==> src/rtl/io_channel_bank.sv <==
// io_channel_bank: I/O channel responder with output registers, input
// synchronizers and an output-event FIFO drained over valid/ready.
module io_channel_bank #(
  parameter int FIFO_DEPTH  = 4,
  parameter int SYNC_STAGES = 2
) (
  input  logic         clock,
  input  logic         rst_l,
  input  logic [3:0]   IO_read_sel,
  output logic [14:0]  IO_read_data,
  input  logic [3:0]   IO_write_sel,
  input  logic [14:0]  IO_write_data,
  input  logic         IO_write_en,
  input  logic [119:0] ext_in,
  output logic [119:0] chan_out,
  output logic [7:0]   in_change,
  output logic         ev_valid,
  input  logic         ev_ready,
  output logic [2:0]   ev_chan,
  output logic [14:0]  ev_data,
  output logic         ev_overflow,
  input  logic         ev_ovf_clr
);

  localparam int PW = (FIFO_DEPTH > 2) ? $clog2(FIFO_DEPTH) : 1;
  localparam int CW = PW + 1;
  localparam logic [CW-1:0] FULL_CNT = CW'(FIFO_DEPTH);

  logic [14:0]   r_out  [8];
  logic [14:0]   r_sync [8][SYNC_STAGES];
  logic [14:0]   r_hist [8];
  logic [17:0]   r_mem  [FIFO_DEPTH];
  logic [PW-1:0] r_wptr;
  logic [PW-1:0] r_rptr;
  logic [CW-1:0] r_count;
  logic          r_ovf;

  logic w_out_wr;
  logic w_full;
  logic w_pop;
  logic w_push;
  logic w_drop;

  assign w_out_wr = IO_write_en & ~IO_write_sel[3];
  assign w_full   = (r_count == FULL_CNT);
  assign w_pop    = ev_valid & ev_ready;
  assign w_push   = w_out_wr & (~w_full | w_pop);
  assign w_drop   = w_out_wr & w_full & ~w_pop;

  // Output channel registers loaded by writeback-stage writes
  always_ff @(posedge clock or negedge rst_l) begin
    if (!rst_l) begin
      for (int i = 0; i < 8; i++) r_out[i] <= '0;
    end else if (w_out_wr) begin
      r_out[IO_write_sel[2:0]] <= IO_write_data;
    end
  end

  // Input channel synchronizer chains plus change-detect history
  always_ff @(posedge clock or negedge rst_l) begin
    if (!rst_l) begin
      for (int i = 0; i < 8; i++) begin
        for (int s = 0; s < SYNC_STAGES; s++) r_sync[i][s] <= '0;
        r_hist[i] <= '0;
      end
    end else begin
      for (int i = 0; i < 8; i++) begin
        r_sync[i][0] <= ext_in[15*i +: 15];
        for (int s = 1; s < SYNC_STAGES; s++)
          r_sync[i][s] <= r_sync[i][s-1];
        r_hist[i] <= r_sync[i][SYNC_STAGES-1];
      end
    end
  end

  // Event FIFO storage, pointers and occupancy
  always_ff @(posedge clock or negedge rst_l) begin
    if (!rst_l) begin
      for (int i = 0; i < FIFO_DEPTH; i++) r_mem[i] <= '0;
      r_wptr  <= '0;
      r_rptr  <= '0;
      r_count <= '0;
    end else begin
      if (w_push) begin
        r_mem[r_wptr] <= {IO_write_sel[2:0], IO_write_data};
        r_wptr <= r_wptr + 1'b1;
      end
      if (w_pop) r_rptr <= r_rptr + 1'b1;
      if (w_push && !w_pop)      r_count <= r_count + 1'b1;
      else if (!w_push && w_pop) r_count <= r_count - 1'b1;
    end
  end

  // Sticky overflow flag; a drop beats a simultaneous clear
  always_ff @(posedge clock or negedge rst_l) begin
    if (!rst_l)          r_ovf <= 1'b0;
    else if (w_drop)     r_ovf <= 1'b1;
    else if (ev_ovf_clr) r_ovf <= 1'b0;
  end

  // Combinational channel read with same-cycle write bypass
  always_comb begin
    IO_read_data = '0;
    if (IO_read_sel[3]) begin
      IO_read_data = r_sync[IO_read_sel[2:0]][SYNC_STAGES-1];
    end else if (w_out_wr && IO_write_sel == IO_read_sel) begin
      IO_read_data = IO_write_data;
    end else begin
      IO_read_data = r_out[IO_read_sel[2:0]];
    end
  end

  // Flatten output registers and compute input change pulses
  always_comb begin
    chan_out  = '0;
    in_change = '0;
    for (int i = 0; i < 8; i++) begin
      chan_out[15*i +: 15] = r_out[i];
      in_change[i] = (r_sync[i][SYNC_STAGES-1] != r_hist[i]);
    end
  end

  assign ev_valid    = (r_count != '0);
  assign ev_chan     = r_mem[r_rptr][17:15];
  assign ev_data     = r_mem[r_rptr][14:0];
  assign ev_overflow = r_ovf;

endmodule

==> config.mk <==
export PLATFORM = asap7
export DESIGN_NAME = io_channel_bank
export DESIGN_NICKNAME = d
export VERILOG_FILES = /design/src/rtl/io_channel_bank.sv
export SDC_FILE = /design/constraint.sdc
export NUM_CORES = 1
export LEC_CHECK = 0
export BUFFER_PORTS_ARGS = -buffer_cell BUFx2_ASAP7_75t_R
export CAP_MARGIN = 20
export CORE_AREA = 1 1 25.2 49.5
export CORNER = TC
export CTS_CLUSTER_SIZE = 20
export DETAILED_ROUTE_END_ITERATION = 10
export DIE_AREA = 0 0 26.2 50.5
export GPL_ROUTABILITY_DRIVEN = 1
export GPL_TIMING_DRIVEN = 1
export PLACE_DENSITY_LB_ADDON = 0.12
export SYNTH_ARGS = -nofsm -noshare
export SYNTH_HDL_FRONTEND = slang
export SYNTH_SLANG_ARGS = --single-unit
==> constraint.sdc <==
# times in ps, capacitances in fF
create_clock -name clock -period 400 [get_ports clock]
set_input_delay 40 -clock clock [delete_from_list [all_inputs] [get_ports clock]]
set_output_delay 40 -clock clock [all_outputs]
set_load 1 [all_outputs]
==> run metrics, run 1 <==
Worst Setup SP=r_sync[68]; Final Skew=9.112 ps; Port Buffer Count=310; GR Layer Usage M4=1.896%; Peak VDD IR=4.223 mV; sequential element share of the synthesized area=61.16%; Yosys top cell area share=61.16%; Clock Path Buffers=3; Seq cells post-synth=560; overall routed net length=9268 um; reg2reg path depth=5; Synth cell types=34; WL/cell=2.429 um; routed via count=23470; final-report hold violation count=0; syn_area_per_cell=0.1649 um2; core area=1167 um2; Clk pwr share=30.4%; Layout Nets=3600; wire length on M3=4331 um; Most used DFF post-synth=DFFASRHQNx1; post-synthesis async set-or-reset flop share=100.0%; reg2reg start=r_count[0]; Period minus WS final=386.9 ps; Chip Height=50.50 um; Die Width=26.20 um; M4 WL post-DR=657 um; Critical Path End Type=output port; CTS Sinks=560; crit path kind=register to output port; Max Slew Vio Count=0; Synth area leaders=DFFASRHQNx1 (61%), AO21x1 (5.9%), XOR2x2 (5.6%); Synth Instances=2105; CTS tree=built; Routed Antenna Nets=0; RSZ-0062 raised after global routing=true; Worst EP required=360 ps; Die ar.=1323 um2; antenna cells=0; combinational power share=28.2%; layout cell share with drive strength beyond 1=38.58%; Startpoint Class=register; leak pwr=288.6 nW; post-route setup TNS=0 ps; largest area contributor in the netlist=DFFASRHQNx1; initial DRC count=596; sw frac=30.24%; Cell Int Power=3.315 mW; vias in the first global route=21030; M3 Track Usage GR=16.22%; Starting Density=29.75%; Clk Latency, worst-skew pair=88 ps; Total GRT Usage=8.368%; share of power burned in registers=41.3%; most common cell in the synthesized netlist=DFFASRHQNx1; DP HPWL=6513 um; Row Count=179; Setup crit end=in_change[5]; Ports=311; max-cap violation count=0; Post-Route Utilization=38.81%; Slew @ Worst Pin=218.5 ps; GRT busiest layer=M2; status=complete, no violations; Routed M2 length=4104 um; Post-Syn Area=347.1 um2; Final Cycle Share=96.72%; H-tree lvl count=2; reg2reg end=r_mem[67]; HP Class=primary input to asynchronous set/reset pin; critical path arrival=347 ps; pwr dens=10500 nW/um2; CTS buffer count=34; RD Place Congestion=0.5506; most frequent cells after synthesis=DFFASRHQNx1 (560), INVx1 (411), AO21x1 (234); pin count of the biggest net entering global routing=84; grt M2 use=21.68%; first-pass GRT wire length=13400 um; Syn-to-layout area delta=30.45%; DRT Pass-1 Iters=4; Syn. warnings=1; register-to-register setup slack=84 ps; grt ovf=0; Setup violations, final=0; CP max FO=3; Max transition margin=31.72%; Root Buffer=BUFx16f; Post-route DRC=0; clk slew on worst S/H paths=17 ps; fmax=2585 MHz; vias per cell=6.151; Psw=1.437 mW
[cells in the final DEF, fill, tap and decap left out, types with 2 or more instances in the layout]
cell         instances
BUFx6f              13
OA21x2              96
AO221x1             13
XNOR2x2              4
NAND2x1            121
BUFx24              29
BUFx8                3
OR2x2                8
OA22x2              30
TIEHIx1            560
AND3x1              13
OR4x1               22
AO21x1             234
BUFx3               40
NOR2x1             126
DFFASRHQNx1        560
AOI22x1             19
OR5x1               16
INVx3                2
AOI21x1             12
AND2x2             115
INVx1              410
AO21x2              24
OA211x2             28
OAI21x1              2
XOR2x2             122
BUFx16f              5
AO22x1               5
AOI211x1             5
AND4x1               2
BUFx2              809
[cell type report]
class                      count  area, um2
tap                          358      10.44
inverter                     411      18.01
fill                        5605      713.8
sequential                   560      212.3
timing repair buffer         862      64.47
clock buffer                  37      14.71
tie                          560      24.49
clock inverter                 6      1.400
multi-input combinational   1022      107.0
[state kept, by name, summed over array words and instances, names as in the netlist]
signal and flops:
r_sync 240, chan_out 120, r_hist 120, r_mem 72
r_count 3, r_rptr 2, r_wptr 2, ev_overflow 1
[per-stage QoR]
stage / setup slack, ps / total power, mW / hold WS, ps / area [um2] / cells
after floorplan: 123.9 / 2.892 / 18.84 / 371.5 / 2664
after global placement: 38.23 / 3.252 / 45.35 / 398.8 / 3257
after detailed placement: 36.17 / 3.257 / 45.47 / 398.8 / 3257
after CTS: -1.462 / 4.795 / 0.8293 / 452.5 / 3813
after global routing: -3.309 / 4.924 / 3.077 / 452.8 / 3816
final: 13.11 / 4.752 / 0.4288 / 452.8 / 3816
[power groups by stage]
stage               sequential [mW]  clock [mW]  combinational, mW
global route                   1.98        1.52               1.42
CTS                            1.97        1.48               1.35
finish                         1.96        1.45               1.34
global placement               2.00           0               1.26
floorplan                      1.94           0              0.948
detailed placement             2.00           0               1.26
[what timing repair did]
item	4_1_cts	5_1_grt
endpoints found under the setup margin	5	3
hold buffers	502	0
gates resized for setup	1	1
endpoints found under the hold margin	419	0
setup buffers	11	3
[layer usage]
layer | part of all wire, % | vias up
M1 | - | 8620
M2 | 44 | 13690
M3 | 47 | 1033
M4 | 7.1 | 131
M5 | 1.9 | 0
M6 | 0 | 0
M7 | 0 | -
[cell families after synthesis]
logic type	share of synthesized area (%)
flops	61.16
buf+inv	8.011
compound gates	13.88
simple gates	11.00
xor+xnor	5.872
fa+ha+maj	0.05881
other cells	0.01260
[critical path: stages, from the launching register on]
cell	delay, ps
DFFASRHQNx1	75
XOR2x2	35
OR4x1	39
OR5x1	41
OR5x1	46
BUFx3	23
[how the worst min path moves through the flow]
stage	start	end	slack [ps]	depth (start not counted)
3_5_place_dp	ext_in[9]	r_sync[234]	45	1
4_1_cts	ext_in[46]	r_sync[136]	0.8	4
3_3_place_gp	ext_in[9]	r_sync[234]	45	1
5_1_grt	ext_in[46]	r_sync[136]	3	4
6_report	rst_l	r_hist[28]	0.4	3
2_1_floorplan	rst_l	chan_out[0]	19	0
No activity file was read; power rests on OpenSTA's default activity.
==> run 2, diff against run 1 <==
--- a/config.mk
+++ b/config.mk
@@ -9,6 +9,7 @@
 export CAP_MARGIN = 20
 export CORE_AREA = 1 1 25.2 49.5
 export CORNER = TC
+export CTS_BUF_LIST = BUFx4_ASAP7_75t_R
 export CTS_CLUSTER_SIZE = 20
 export DETAILED_ROUTE_END_ITERATION = 10
 export DIE_AREA = 0 0 26.2 50.5
==> run metrics, run 2 (same netlist as run 1, synthesis figures left out) <==
Cell Int Power=3.240 mW; Root Buffer=BUFx4; CTS Sinks=560; Max Slew Vio Count=0; # placed instances=3257; Routed Antenna Nets=0; DP Worst Slack=36.17 ps; RSZ-0062 raised after global routing=true; first-pass GRT wire length=14270 um; vias per cell=6.047; Slowest-stage cell, CP=DFFASRHQNx1; max reg flops=240; H-tree lvl count=3; most frequent cells in the layout=BUFx2 (1058), DFFASRHQNx1 (560), TIEHIx1 (560), INVx1 (409), AO21x1 (230); sw frac=32.05%; layout cell share with drive strength beyond 1=45.94%; Period minus WS final=419.4 ps; CTS buffer count=92; Die Width=26.20 um; core area=1167 um2; pin count of the biggest net entering global routing=84; Clk pwr share=26.1%; Startpoint Class=register; Final Skew=8.715 ps; combinational power share=32.8%; overall routed net length=10220 um; Psw=1.529 mW; crit-path max cell delay=71 ps; pwr dens=9929 nW/um2; GR Layer Usage M4=2.456%; status=finished with violations; CP max FO=2; antenna cells=0; share of power burned in registers=41.2%; Layout Nets=3984; crit path kind=register to output port; max-cap violation count=0; Total GRT Usage=8.977%; failing checks=negative setup slack; most common cell after layout, fill and taps aside=BUFx2; clk slew on worst S/H paths=19 ps; Peak VDD IR=3.789 mV; Worst EP required=360 ps; grt ovf=0; fin worst setup slack=-19.39 ps; Port Buffer Count=310; Worst path top cell family by delay=simple AND/OR/NAND/NOR gates; leak pwr=311.4 nW; Die ar.=1323 um2; routed via count=25750; WL/cell=2.398 um; grt M2 use=22.24%; Chip Height=50.50 um; Syn-to-layout area delta=38.39%; Final Cycle Share=104.8%; fmax=2384 MHz; CP Cell Sequence=XOR2x2 -> OR4x1 -> OR5x1 -> OR5x1 -> BUFx3; HP Class=primary input to register; initial DRC count=532; final non-filler cell total=4259; register with the most flip-flops=r_sync; DP HPWL=6513 um; GRT busiest layer=M2; Critical Path End Type=output port; DRT Pass-1 Iters=4; Post-route DRC=0; M3 Track Usage GR=17.51%; Setup violations, final=20; most frequent CP cell=OR5x1; Slew @ Worst Pin=226.3 ps; vias in the first global route=22820; RD Place Congestion=0.5506; critical path arrival=379 ps; Clock Path Buffers=3; Clk Latency, worst-skew pair=119 ps; CTS tree=built; Max transition margin=29.27%; CP bufs+invs=1; Row Count=179; final-report hold violation count=0; Ports=311; Starting Density=29.75%
==> run 2: tightest hold or removal path: stages <==
cell and delay, ps:
BUFx2 16, BUFx2 23, BUFx2 37, AO21x1 30
==> run 2: repair_timing <==
action | in CTS | in global routing
endpoints found under the setup margin | 41 | 37
hold endpoints to repair | 880 | 38
pin swaps | 24 | 15
cloned | 0 | 13
hold buffers | 691 | 99
resized for setup | 38 | 62
setup buffers | 30 | 9
==> run 2: power by group through the flow <==
stage	Clock, mW	Sequential, mW	Combinational [mW]
floorplan	0	1.94	0.948
global placement	0	2.00	1.26
detailed placement	0	2.00	1.26
CTS	1.27	1.96	1.40
global route	1.33	1.98	1.64
finish	1.24	1.96	1.56
==> run 2: worst paths after layout <==
check,from,end,slack (ps),cells past startpoint
hold / removal,IO_write_data[8],r_mem[44],14,4
max in group asynchronous,rst_l,r_count[0],282,5
setup / recovery,r_sync[95],in_change[4],-19,5
hold reg to reg,r_sync[15],r_sync[0],40,1
setup reg to reg,r_count[0],r_mem[70],68,7
min in group asynchronous,rst_l,r_hist[16],26,5
==> run 2: routing by layer <==
layer | routed length (um) | vias up
M1 | - | 9447
M2 | 4281 | 14820
M3 | 4861 | 1310
M4 | 851 | 175
M5 | 220 | 0
M6 | 0 | 0
M7 | 0 | -
==> run 2: cell type report <==
| class | instances | area, um2 |
|---|---|---|
| Tie cell | 560 | 24.49 |
| Inverter | 411 | 18.02 |
| Multi-Input combinational cell | 1022 | 107.9 |
| Timing Repair Buffer | 1188 | 91.47 |
| Sequential cell | 560 | 212.3 |
| Fill cell | 5673 | 686.3 |
| Clock buffer | 136 | 13.88 |
| Clock inverter | 24 | 1.866 |
| Tap cell | 358 | 10.44 |
==> run 2: per-stage QoR <==
stage | total power, mW | instance area (um2) | hold slack [ps] | setup TNS [ps] | utilization (%)
2_1_floorplan | 2.892 | 371.5 | 18.84 | 0 | -
3_5_place_dp | 3.257 | 398.8 | 45.47 | 0 | 34.19
6_report | 4.769 | 480.3 | 13.82 | -131.0 | 41.17
4_1_cts | 4.625 | 468.4 | -56.28 | -407.8 | 40.15
3_3_place_gp | 3.252 | 398.8 | 45.35 | 0 | 34.19
5_1_grt | 4.951 | 480.3 | 0.5595 | -1060 | 41.17
==> run 3, diff against run 2 <==
==> constraint.sdc (replaced) <==
# times in ps, capacitances in fF
create_clock -name clock -period 420 [get_ports clock]
set_input_delay 42 -clock clock [delete_from_list [all_inputs] [get_ports clock]]
set_output_delay 42 -clock clock [all_outputs]
set_load 1 [all_outputs]
==> run metrics, run 3 (same netlist as run 1, synthesis figures left out) <==
grt ovf=0; HP Class=primary input to register; Post-route DRC=0; CTS Sinks=560; Syn-to-layout area delta=36.70%; Total GRT Usage=9.066%; Routed M2 length=4236 um; CP Cell Sequence=XOR2x2 -> OR4x1 -> OR5x1 -> OR5x1 -> BUFx3; Period minus WS final=416.1 ps; DRT Pass-1 Iters=4; max-cap violation count=0; reg2reg start=r_count[0]; reg2reg path depth=7; post-route cell area=474.5 um2; Slew @ Worst Pin=254.2 ps; Chip Height=50.50 um; Final Skew=8.861 ps; leak pwr=302.8 nW; Worst path top cell family by delay=simple AND/OR/NAND/NOR gates; Critical Path End Type=output port; Clk Latency, worst-skew pair=117 ps; CTS tree=built; Setup violations, final=0; Layout Nets=3953; CTS buffer count=90; status=complete, no violations; final-report hold violation count=0; Starting Density=29.75%; DP HPWL=6531 um; Hold Crit Depth=6; Startpoint Class=register; reg2reg end=r_mem[53]; Clock Path Buffers=3; RD Place Congestion=0.5650; H-tree lvl count=3; vias per cell=6.041; most frequent CP cell=OR5x1; Routed Antenna Nets=0; Port Buffer Count=310; hold_sp=ext_in[108]; crit path kind=register to output port; # placed instances=3253; Die Width=26.20 um; RSZ-0062 raised after global routing=true; most common cell after layout, fill and taps aside=BUFx2; Ports=311; crit-path max cell delay=72 ps; final non-filler cell total=4221; layout cell share with drive strength beyond 1=45.30%; Worst EP required=378 ps; most frequent cells in the layout=BUFx2 (1072), DFFASRHQNx1 (560), TIEHIx1 (560), INVx1 (409), AO21x1 (231); fmax=2403 MHz; register with the most flip-flops=r_sync; overall routed net length=10100 um; CP max FO=2; Die ar.=1323 um2; max reg flops=240; Max Slew Vio Count=0; Post-DP Area=398.6 um2; Min-Delay Endpoint=r_sync[18]; vias in the first global route=22950; initial DRC count=606; Final Cycle Share=99.08%; WL/cell=2.392 um; pwr dens=9171 nW/um2; CP bufs+invs=1; wire length on M3=4818 um; critical path arrival=374 ps; Row Count=179; clk slew on worst S/H paths=19 ps; routed via count=25500; M4 WL post-DR=816 um; first-pass GRT wire length=14350 um; Root Buffer=BUFx4; register-to-register setup slack=93 ps; Slowest-stage cell, CP=DFFASRHQNx1; antenna cells=0; core area=1167 um2; pin count of the biggest net entering global routing=149; Max transition margin=20.57%; Peak VDD IR=4.302 mV
## run 3: changes by cell type in the layout (fill, tap and decap cells not counted), moves of 2 or more
cell	before	now
BUFx6f	18	9
INVx3	5	3
AND2x4	8	5
AND2x2	107	110
BUFx12f	9	0
BUFx2	1058	1072
AND3x1	9	11
BUFx4	136	127
BUFx3	100	75
## run 3: final cells by class
cell class	count	area, um2
flip-flops and latches	560	212.3
fillers	5741	692.1
multi-input cells	1022	107.5
well taps	358	10.44
inverters	411	18.02
repair buffers	1159	86.87
clock inverters	24	1.881
tie cells	560	24.49
clock buffers	127	12.96
## run 3: worst reg2reg max path, delay by kind of cell (launching register included)
kind,cells,stage delay (ps)
AO/OA/AOI/OAI,2,71
AND/OR/NAND/NOR,3,99
flip-flops,1,77
buffers and inverters,2,74
## run 3: per-stage QoR
| step | TNS [ps] | hold WS [ps] | util (%) | setup slack [ps] | total power [mW] |
|---|---|---|---|---|---|
| after CTS | -67.61 | -54.61 | 39.95 | -11.96 | 4.356 |
| after global routing | -208.8 | 1.972 | 40.67 | -21.08 | 4.525 |
| final | 0 | 15.22 | 40.67 | 3.879 | 4.351 |
| after global placement | 0 | 46.75 | 34.17 | 45.14 | 3.100 |
| after detailed placement | 0 | 46.91 | 34.17 | 46.57 | 3.103 |
| after floorplan | 0 | 20.84 | - | 143.9 | 2.754 |
## run 3: how the worst max path moves through the flow
stage	from	depth (start not counted)	slack [ps]	endpoint
2_1_floorplan	r_count[2]	8	144	r_count[2]
3_3_place_gp	IO_read_sel[0]	8	45	IO_read_data[1]
3_5_place_dp	IO_read_sel[0]	8	47	IO_read_data[1]
4_1_cts	r_sync[131]	5	-12	in_change[3]
5_1_grt	r_sync[97]	5	-21	in_change[4]
6_report	r_sync[6]	5	4	in_change[7]
## run 3: report_power, final
| group | switching, mW | total (mW) | internal (mW) |
|---|---|---|---|
| Combinational | 0.599 | 1.35 | 0.747 |
| Sequential | 0.222 | 1.87 | 1.65 |
| Clock | 0.584 | 1.14 | 0.553 |
## run 3: what timing repair did
action | CTS | global route
resized for setup | 16 | 22
hold endpoints to repair | 879 | 27
pin swaps | 10 | 13
setup buffers | 24 | 10
setup endpoints to repair | 18 | 36
hold buffers | 689 | 94
cloned | 0 | 0
## run 3: routing by layer
metal | vias up | global-route usage, % | share of wire (%)
M6 | 0 | 0 | 0
M3 | 1234 | 17.86 | 48
M2 | 14690 | 22.32 | 42
M5 | 0 | 1.842 | 2.2
M1 | 9378 | - | -
M4 | 195 | 2.583 | 8.1
M7 | - | 0 | 0
